===== src/rtl/fetch_pc.sv =====
// -----------------------------------------------------------------------------
// fetch_pc -- instruction fetch program counter and fetch sequencer.
//
// Issues one instruction-memory read at a time from the address held in pc,
// captures the returned word into a registered instr/instr_valid pair, and
// advances pc when the downstream stage takes the instruction. The next pc is
// either pc + PC_INC (wrapping modulo 2^16) or the branch target presented
// with the handshake. A branch that arrives while a read is outstanding is
// remembered and applied when that read returns; the returned word is then
// discarded and the fetch is reissued at the target.
//
// Parameters:
//   RESET_VECTOR  pc value loaded on reset
//   PC_INC        sequential pc increment in bytes
//
// Ports:
//   clk            in   sole clock, rising edge
//   reset          in   asynchronous reset, active low
//   stall          in   downstream stall, blocks the instr handshake
//   branch_taken   in   redirect request (next-pc mux select)
//   branch_target  in   redirect address, valid with branch_taken
//   imem_req       out  instruction-memory read request
//   imem_addr      out  read address (equals pc)
//   imem_ack       in   read complete, imem_data valid this cycle
//   imem_data      in   instruction word from memory
//   instr          out  fetched instruction (registered)
//   instr_valid    out  instr holds a valid instruction
//   instr_ready    in   downstream accepts instr this cycle
//   pc             out  address of the current fetch
//   align_err      out  sticky odd-redirect flag (FETCH_ALIGN_CHECK_EN only)
//
// Build option:
//   FETCH_ALIGN_CHECK_EN  when defined, adds align_err; odd redirect targets
//                         set align_err and are used with bit 0 cleared.
// -----------------------------------------------------------------------------
module fetch_pc #(
  parameter logic [15:0] RESET_VECTOR = 16'h0000,
  parameter int          PC_INC       = 2
) (
  input  logic        clk,
  input  logic        reset,
  input  logic        stall,
  input  logic        branch_taken,
  input  logic [15:0] branch_target,
  output logic        imem_req,
  output logic [15:0] imem_addr,
  input  logic        imem_ack,
  input  logic [15:0] imem_data,
  output logic [15:0] instr,
  output logic        instr_valid,
  input  logic        instr_ready,
  output logic [15:0] pc
`ifdef FETCH_ALIGN_CHECK_EN
  ,
  output logic        align_err
`endif
);

  typedef enum logic [1:0] {
    S_IDLE = 2'd0,
    S_REQ  = 2'd1,
    S_HOLD = 2'd2
  } state_t;

  state_t      state_reg;
  logic        redirect_pending_reg;
  logic [15:0] redirect_target_reg;

  logic [15:0] target_fixed;
  logic [15:0] pc_seq;
  logic        handshake;
  logic        redirect_accept;

  // Effective redirect address. With the alignment check enabled bit 0 is
  // dropped so the fetch stays halfword aligned.
`ifdef FETCH_ALIGN_CHECK_EN
  assign target_fixed = {branch_target[15:1], 1'b0};
`else
  assign target_fixed = branch_target;
`endif

  // 16-bit addition wraps naturally at the top of the address space.
  assign pc_seq = pc + 16'(PC_INC);

  // Only S_HOLD can complete a handshake; instr_valid is always set there.
  assign handshake = (state_reg == S_HOLD) && instr_valid && instr_ready && !stall;

  // A live branch_taken is consumed either by a handshake in S_HOLD or by any
  // cycle in S_REQ (latched, or applied together with an ack). In S_HOLD
  // without a handshake it is ignored.
  assign redirect_accept = branch_taken &&
                           ((state_reg == S_REQ) || handshake);

  // State-decoded outputs: state is reset asynchronously, so these drop to
  // their idle values as soon as reset is asserted.
  assign imem_req  = (state_reg == S_REQ);
  assign imem_addr = pc;

  always_ff @(posedge clk or negedge reset) begin
    if (!reset) begin
      state_reg            <= S_IDLE;
      pc                   <= RESET_VECTOR;
      instr                <= 16'h0000;
      instr_valid          <= 1'b0;
      redirect_pending_reg <= 1'b0;
      redirect_target_reg  <= 16'h0000;
    end else begin
      case (state_reg)
        // One settling cycle after reset release; a stray ack here is
        // left over from a request abandoned by reset and is ignored.
        S_IDLE: begin
          state_reg <= S_REQ;
        end

        S_REQ: begin
          if (imem_ack) begin
            if (branch_taken) begin
              // Live target wins over any previously latched one.
              pc                   <= target_fixed;
              redirect_pending_reg <= 1'b0;
            end else if (redirect_pending_reg) begin
              pc                   <= redirect_target_reg;
              redirect_pending_reg <= 1'b0;
            end else begin
              instr       <= imem_data;
              instr_valid <= 1'b1;
              state_reg   <= S_HOLD;
            end
          end else if (branch_taken) begin
            // Read still outstanding: remember the target, apply on ack.
            redirect_target_reg  <= target_fixed;
            redirect_pending_reg <= 1'b1;
          end
        end

        S_HOLD: begin
          if (handshake) begin
            pc          <= branch_taken ? target_fixed : pc_seq;
            instr_valid <= 1'b0;
            state_reg   <= S_REQ;
          end
        end

        default: begin
          state_reg <= S_IDLE;
        end
      endcase
    end
  end

`ifdef FETCH_ALIGN_CHECK_EN
  // Sticky until reset; flagged when an odd target is actually accepted.
  always_ff @(posedge clk or negedge reset) begin
    if (!reset) begin
      align_err <= 1'b0;
    end else if (redirect_accept && branch_target[0]) begin
      align_err <= 1'b1;
    end
  end
`else
  logic unused_accept;
  assign unused_accept = redirect_accept;
`endif

endmodule

===== config.mk =====
export PLATFORM = ihp-sg13g2
export DESIGN_NAME = fetch_pc
export DESIGN_NICKNAME = d
export VERILOG_FILES = /design/src/rtl/fetch_pc.sv
export SDC_FILE = /design/constraint.sdc
export NUM_CORES = 1
export LEC_CHECK = 0
export BUFFER_PORTS_ARGS = -buffer_cell sg13g2_buf_1
export CORE_MARGIN = 18
export CORE_UTILIZATION = 50
export DETAILED_ROUTE_END_ITERATION = 6
export PLACE_DENSITY = 0.79
export REMOVE_ABC_BUFFERS = 1
export SYNTH_ARGS = -nofsm -noshare
export SYNTH_HDL_FRONTEND = slang
export SYNTH_SLANG_ARGS = --single-unit

===== constraint.sdc =====
create_clock -name clk -period 1.3 [get_ports clk]
set_input_delay 0.13 -clock clk [delete_from_list [all_inputs] [get_ports clk]]
set_output_delay 0.13 -clock clk [all_outputs]
set_load 0.02 [all_outputs]

==> results of run 1 <==
power by group:
| group | switching, mW | internal, mW | total, mW |
|---|---|---|---|
| registers | 0.286 | 3.17 | 3.46 |
| clock network | 0.343 | 0.264 | 0.608 |
| logic | 1.13 | 0.734 | 1.86 |
cell type report:
type                            count  area share (%)
Multi-Input combinational cell    175            33.0
Clock inverter                      4           0.387
Sequential cell                    52            45.3
Inverter                           19            1.84
Timing Repair Buffer              126            17.1
Clock buffer                        9            2.32
layout by cell type, fill, tap and decap left out, types with 8 or more instances in the layout:
cell type / instances
dfrbpq_1: 52
buf_1: 116
nor3_1: 18
buf_4: 9
nor2_1: 18
a221oi_1: 12
nand2_1: 18
o21ai_1: 42
buf_2: 8
inv_1: 23
mux2_1: 23
a21oi_1: 10
worst max-delay path by stage:
stage                             from  slack [ns]  cells past startpoint       endpoint
after floorplan           state_reg[0]       -0.11                      3       instr[0]
after global placement    branch_taken        0.17                      7  imem_addr[10]
after detailed placement  imem_addr[4]        0.10                      6  imem_addr[15]
after CTS                 imem_addr[4]        0.09                      6  imem_addr[15]
after global routing      imem_addr[4]       0.009                      6  imem_addr[14]
final                     imem_addr[4]        0.11                      6  imem_addr[15]
routing by layer:
layer	track usage (%)	share of wire, %
Metal2	22.0	56
Metal3	10.3	39
Metal4	0.0527	4.5
Metal5	0	0
repair_timing:
item,4_1_cts,5_1_grt
setup endpoints to repair,0,3
gates resized for setup,0,1
hold buffers,0,0
metrics by stage:
step / power (mW) / util (%) / setup slack, ns / TNS (ns) / std cells
floorplan: 4.61 / - / -0.109 / -2.00 / 246
global placement: 5.32 / 59.4 / 0.166 / 0 / 372
detailed placement: 5.38 / 59.4 / 0.104 / 0 / 372
CTS: 5.99 / 61.0 / 0.0887 / 0 / 385
global route: 6.27 / 61.0 / 0.00894 / 0 / 385
finish: 5.93 / 61.0 / 0.113 / 0 / 385
critical path, cell delays in order (launching register included):
cell and delay, ns:
dfrbpq_1 0.23, nand4_1 0.13, buf_2 0.15, nor4_2 0.19, nor2b_2 0.16, a221oi_1 0.08
o21ai_1 0.10
cells by family (layout without fill, tap and decap cells):
| group | count (synthesis) | count (layout) | synth area share [%] |
|---|---|---|---|
| and+or+nand+nor | 84 | 84 | 15.5 |
| DFF | 52 | 52 | 53.0 |
| AOI/OAI and AO/OA | 68 | 68 | 14.4 |
| buffers and inverters | 50 | 158 | 8.35 |
| muxes | 23 | 23 | 8.69 |
==> results_dict.tcl, run 1 <==
set metrics [dict create \
    n_tap_cell 0 \
    cp_max_fo 8 \
    min_to "redirect_target_reg[12]" \
    grt_first_pass_wirelength_um 15100 \
    numCtsBuffers 9 \
    clock_latency_ns 0.24 \
    p_per_area_mw_per_mm2 1050 \
    pin_count 88 \
    synth_commonest_cells "dfrbpq_1, o21ai_1, mux2_1" \
    slew_headroom_pct 91.6 \
    grt_max_degree 9 \
    dieWidth_um 134 \
    synth.top_cell.area_share_pct 53.0 \
    worstSetupPathType "flop to flop" \
    clock_skew_ns 0.00517 \
    synth.most_common_cell "dfrbpq_1" \
    cts_max_path_buffers 2 \
    rows 25 \
    route.vias.total 2244 \
    synthTopCellsByArea "dfrbpq_1, mux2_1, o21ai_1, a221oi_1, nor3_1" \
    core-area_mm2 0.00921 \
    critPathLaunchType "flop" \
    maxCapViolations 0 \
    finalHoldViolations 0 \
    cts_setup_buffers 0 \
    r2r_start "imem_addr[4]" \
    regArea_mm2 0.00255 \
    wl_metal2_um 5530 \
    rsz0062_at_grt "no" \
    rrSetupSlack_ns 0.11 \
    diodes 0 \
    synth_flop_cell "dfrbpq_1" \
    drt_pass1_iterations 4 \
    tightestPinTransition_ns 0.210 \
    port_buffers 87 \
    drtIter0Drc 252 \
    p_leak_nw 249 \
    worstHoldPathCells 3 \
    drt-wirelength-per-cell_um 25.5 \
    synth_largest_area_cell "dfrbpq_1" \
    hp-class "input pin to flop" \
    syn2layout_area_growth_pct 17.0 \
    start_util_pct 52.2 \
    cp.arrival_ns 1.29 \
    multi_input_area_mm2 0.00186 \
    cts_htree_levels 3 \
    cts_tree "built" \
    r2r_cells 6 \
    syn_area_mm2 0.00480 \
    routed_wl_um 9800 \
    fin_crit_sh_pct 91.3 \
    holdWs_ns 0.0578 \
    final_area_mm2 0.00562 \
    n_fill_cell 498 \
    grt_pass1_vias 2336 \
    syn_avg_cell_area_um2 17.3 \
    placed_cell_area_mm2 0.00547 \
    status "finished clean" \
    ys_warn_count 1 \
    drive_gt1_share_pct 6.75 \
    ys_ff_latch 52 \
    grt_usage_pct 7.74 \
    antenna_found_initial 0 \
    slew_violations 0 \
    setup_viol 0 \
    worstHoldStart "branch_target[12]" \
    clk_transition_reported_paths_ns 0.05 \
    die-area_mm2 0.0180 \
    period_minus_slack_ns 1.19 \
    synth_sequential_area_ratio_pct 53.0 \
    cp-end-kind "flop" \
    ys_types 26 \
    grt.overflow.total 0 \
    hpwlAfterDp_um 7830 \
    drv_fanout 0 \
    ant_nets 0 \
    worst_r2r_endpoint "imem_addr[15]" \
    viasPerCell 5.83 \
    drcViolationCount 0 \
    clockRootBuffer "buf_4" \
    dr_wl_metal3_um 3840 \
    crit_required_ns 1.41 \
    clock-sinks 52 \
    die_h_um 134 \
    routabilityCongestion 0.510 \
    route.metal4.wl_um 437 \
    max-vdd-ir-drop_mv 8.56 \
    max_freq_mhz 842 \
    fin_nets 421 \
    synthCells 277 \
]
(Power assumes the default switching activity.)
==> inputs of run 2 (changes only) <==
- GPL_TIMING_DRIVEN: unset -> 0
==> results_dict.tcl, run 2 (synthesis results as in run 1) <==
set metrics [dict create \
    viasPerCell 5.97 \
    critPathLaunchType "flop" \
    crit_buf_inv 3 \
    slew_violations 0 \
    cp.arrival_ns 1.34 \
    fin_crit_sh_pct 95.2 \
    route.vias.total 2297 \
    start_util_pct 52.2 \
    p_leak_nw 252 \
    r2r_cells 8 \
    clockRootBuffer "buf_4" \
    clock_latency_ns 0.24 \
    cts_htree_levels 3 \
    drt-wirelength-per-cell_um 27.0 \
    rrSetupSlack_ns 0.06 \
    worst_r2r_endpoint "imem_addr[12]" \
    cp_slowest_stage_delay_ns 0.22 \
    cts_max_path_buffers 2 \
    worstSetupPathType "flop to flop" \
    fin_nets 421 \
    cp-end-kind "flop" \
    syn2layout_area_growth_pct 17.7 \
    numCtsBuffers 9 \
    placed_cells 368 \
    slew_headroom_pct 90.0 \
    fin_cells 385 \
    drive_gt1_share_pct 9.35 \
    hp-class "input pin to flop" \
    crit_required_ns 1.40 \
    port_buffers 87 \
    maxCapViolations 0 \
    p_per_area_mw_per_mm2 1060 \
    final_core_util_pct 61.4 \
    diodes 0 \
    finalPower_mw 5.98 \
    route.metal4.wl_um 377 \
    n_tap_cell 0 \
    drt_pass1_iterations 4 \
    status "finished clean" \
    placed_cell_area_mm2 0.00539 \
    clock_skew_ns 0.00753 \
    r2r_start "state_reg[1]" \
    die_h_um 134 \
    grt_pass1_vias 2344 \
    layout_setup_ws_ns 0.0621 \
    clock-sinks 52 \
    core-area_mm2 0.00921 \
    ant_nets 0 \
    grt_max_degree 9 \
    tightestPinTransition_ns 0.250 \
    hpwlAfterDp_um 8120 \
    rows 25 \
    crit_cells 8 \
    holdWs_ns 0.0580 \
    pin_count 88 \
    period_minus_slack_ns 1.24 \
    preCtsSetupSlack_ns -0.381 \
    crit_chain "nor2b_2 -> buf_4 -> nand2b_2 -> buf_2 -> buf_4 -> nor3_1 -> a221oi_1 -> o21ai_1" \
    grt.overflow.total 0 \
    dieWidth_um 134 \
    layout_common_cells "buf_1, dfrbpq_1, o21ai_1, inv_1, mux2_1" \
    drcViolationCount 0 \
    hold_buffers 0 \
    dr_wl_metal3_um 4050 \
    grt_first_pass_wirelength_um 15900 \
    wl_metal2_um 5970 \
    dr.max_layer_used "Metal5" \
    tns_ns 0 \
    slowest_stage "dfrbpq_2" \
    routabilityCongestion 0.511 \
    max-vdd-ir-drop_mv 18.0 \
    final_common_cell "buf_1" \
    drtIter0Drc 156 \
    clk_transition_reported_paths_ns 0.05 \
    cp_top_family "buffers and inverters" \
    final_area_mm2 0.00566 \
    finalHoldViolations 0 \
    die-area_mm2 0.0180 \
    cpMostUsedCell "buf_4" \
    cp_max_fo 8 \
    crit_start "state_reg[1]" \
    setup_viol 0 \
    drv_fanout 0 \
    cts_tree "built" \
    max_freq_mhz 808 \
    routed_wl_um 10400 \
    grt_usage_pct 8.01 \
    antenna_found_initial 0 \
    crit_end "imem_addr[12]" \
]
==> run 2: cell count changes in the layout (fill, tap and decap cells not counted), moves of 2 or more <==
| cell | previous run | this run |
|---|---|---|
| buf_1 | 116 | 114 |
| buf_2 | 8 | 6 |
| buf_4 | 9 | 15 |
| buf_8 | 2 | 0 |
| dfrbpq_1 | 52 | 49 |
| dfrbpq_2 | 0 | 3 |
| nor2_1 | 18 | 15 |
| nor2_2 | 1 | 4 |
==> run 2: worst min path at each step <==
| stage | startpoint | endpoint | slack (ns) | depth (start not counted) |
|---|---|---|---|---|
| floorplan | imem_ack | redirect_pending_reg | 0.21 | 1 |
| global placement | redirect_pending_reg | redirect_pending_reg | 0.28 | 2 |
| detailed placement | redirect_target_reg[10] | redirect_target_reg[10] | 0.30 | 2 |
| CTS | branch_target[12] | redirect_target_reg[12] | 0.05 | 3 |
| global route | branch_target[10] | redirect_target_reg[10] | 0.05 | 3 |
| finish | branch_target[6] | redirect_target_reg[6] | 0.06 | 3 |
==> run 2: per-layer routing <==
| metal | vias up | track usage (%) |
|---|---|---|
| Metal1 | 1204 | - |
| Metal2 | 1028 | 22.6 |
| Metal3 | 61 | 10.8 |
| Metal4 | 4 | 0.0790 |
| Metal5 | - | 0 |
==> run 2: power by group <==
part / switching (mW) / total, mW / internal (mW)
combinational: 1.11 / 1.84 / 0.733
clock: 0.350 / 0.615 / 0.265
sequential: 0.339 / 3.52 / 3.18
==> run 2: timing repair <==
| item | in CTS | in global routing |
|---|---|---|
| setup buffers | 2 | 3 |
| resized for setup | 9 | 12 |
| cloned | 0 | 0 |
| pin swaps | 1 | 4 |
| endpoints found under the setup margin | 10 | 16 |
==> run 2: layout make-up <==
type                       count  area, µm²
timing repair buffer         126        969
inverter                      19        103
fill                         478       3550
multi-input combinational    175       1880
sequential                    52       2550
clock buffer                   9        131
clock inverter                 4       21.8
==> run 2: worst min-delay path, delay by kind of cell <==
kind                   cells  cell delay [ns]
and+or+nand+nor            1             0.04
buffers and inverters      1             0.06
AOI/OAI and AO/OA          1             0.04
==> inputs of run 3 (changes only) <==
- CORE_UTILIZATION: 50 -> 47
- GPL_ROUTABILITY_DRIVEN: unset -> 0
- PLACE_DENSITY: 0.79 -> 0.77
- clock period: 1.3 -> 1.1 ns (I/O delays scaled with it)
==> results_dict.tcl, run 3 (synthesis results as in run 1) <==
set metrics [dict create \
    status "finished with violations" \
    violations "setup timing" \
    p_leak_nw 281 \
    clock-sinks 52 \
    die_h_um 137 \
    cp_max_fo 6 \
    tightestPinTransition_ns 0.258 \
    syn2layout_area_growth_pct 23.9 \
    drt_pass1_iterations 4 \
    crit_chain "nand4_1 -> nor4_2 -> nor2b_2 -> a221oi_1 -> o21ai_1" \
    worstHoldPathCells 3 \
    clock_latency_ns 0.24 \
    holdWs_ns 0.0365 \
    worstSetupPathType "flop to flop" \
    cp_slowest_stage_delay_ns 0.25 \
    port_buffers 87 \
    cp_top_family "simple AND/OR/NAND/NOR gates" \
    rows 26 \
    grt_first_pass_wirelength_um 16200 \
    cts_max_path_buffers 2 \
    cp-end-kind "flop" \
    clock_skew_ns 0.00639 \
    r2r_cells 5 \
    numCtsBuffers 9 \
    fin_crit_sh_pct 101 \
    drtIter0Drc 189 \
    rsz0062_at_grt "yes" \
    n_tap_cell 0 \
    slew_violations 0 \
    maxCapViolations 0 \
    dr_wl_metal3_um 4890 \
    max-vdd-ir-drop_mv 7.68 \
    crit_buf_inv 0 \
    die-area_mm2 0.0188 \
    antenna_found_initial 0 \
    max_freq_mhz 897 \
    dieWidth_um 137 \
    crit_cells 5 \
    ant_nets 0 \
    grt_usage_pct 7.59 \
    wl_metal2_um 5280 \
    setup_viol 2 \
    drv_fanout 0 \
    slowest_stage "dfrbpq_1" \
    layout_setup_ws_ns -0.0154 \
    pin_count 88 \
    n_fill_cell 524 \
    tns_ns -0.0240 \
    slew_headroom_pct 89.7 \
    fin_nets 441 \
    cp.arrival_ns 1.22 \
    period_minus_slack_ns 1.12 \
    viasPerCell 5.87 \
    cts_tree "built" \
    p_per_area_mw_per_mm2 1220 \
    critPathLaunchType "flop" \
    start_util_pct 48.5 \
    final_area_mm2 0.00595 \
    grt_max_degree 9 \
    drive_gt1_share_pct 14.1 \
    route.vias.total 2379 \
    placed_cell_area_mm2 0.00539 \
    routed_wl_um 10600 \
    route.metal4.wl_um 411 \
    grt_pass1_vias 2375 \
    crit_required_ns 1.21 \
    cts_htree_levels 3 \
    diodes 0 \
    drcViolationCount 0 \
    grt.overflow.total 0 \
    drt-wirelength-per-cell_um 26.1 \
    clockRootBuffer "buf_4" \
    finalHoldViolations 0 \
    layout_common_cells "buf_1, o21ai_1, dfrbpq_1, inv_1, mux2_1" \
    final_common_cell "buf_1" \
    hpwlAfterDp_um 7940 \
    clk_transition_reported_paths_ns 0.05 \
    core-area_mm2 0.00991 \
    hp-class "input pin to flop" \
]
[run 3: cell count changes in the layout (fill, tap and decap cells not counted), sizes merged]
cell  previous run  this run
buf            135       155
[run 3: final timing paths]
path | from | end | slack [ns]
setup / recovery | imem_addr[9] | imem_addr[15] | -0.02
hold / removal | branch_target[12] | redirect_target_reg[12] | 0.04
setup reg to reg | imem_addr[9] | imem_addr[15] | -0.02
hold reg to reg | redirect_target_reg[13] | redirect_target_reg[13] | 0.31
max in group asynchronous | reset | instr[13] | 0.31
min in group asynchronous | reset | redirect_target_reg[5] | 0.24
[run 3: where the power goes]
| part | internal, mW | switching, mW |
|---|---|---|
| clock network | 0.313 | 0.421 |
| registers | 3.78 | 0.376 |
| logic | 0.981 | 1.37 |
[run 3: tightest hold or removal path: cells and delay by family]
family | cells | cell delay [ns]
AOI/OAI and AO/OA | 1 | 0.04
and+or+nand+nor | 1 | 0.03
buffers and inverters | 1 | 0.06
[run 3: per-layer routing]
metal / global-route usage (%) / part of all wire, %
Metal4: 0 / 3.9
Metal3: 12.0 / 46
Metal5: 0 / 0
Metal2: 19.3 / 50
[run 3: area by class of cell]
type / count / area (µm²) / share of cell area, %
Clock buffer: 9 / 131 / 2.20
Clock inverter: 4 / 21.8 / 0.366
Inverter: 19 / 103 / 1.74
Multi-Input combinational cell: 175 / 1900 / 31.9
Sequential cell: 52 / 2570 / 43.2
Timing Repair Buffer: 146 / 1230 / 20.6
[run 3: per-stage QoR]
| stage | setup slack [ns] | utilization (%) | total power [mW] | std cells |
|---|---|---|---|---|
| 6_report | -0.0154 | 60.1 | 7.24 | 405 |
| 5_1_grt | -0.107 | 60.1 | 7.64 | 405 |
| 2_1_floorplan | -0.309 | - | 5.45 | 246 |
| 3_3_place_gp | -0.737 | 51.9 | 6.19 | 333 |
| 3_5_place_dp | -0.480 | 54.4 | 6.33 | 367 |
| 4_1_cts | 0.000716 | 58.2 | 7.21 | 390 |
[run 3: what timing repair did]
item,CTS,global route
setup buffers,14,17
hold buffers,0,0
resized for setup,41,16
pin swaps,8,20
setup endpoints to repair,46,39
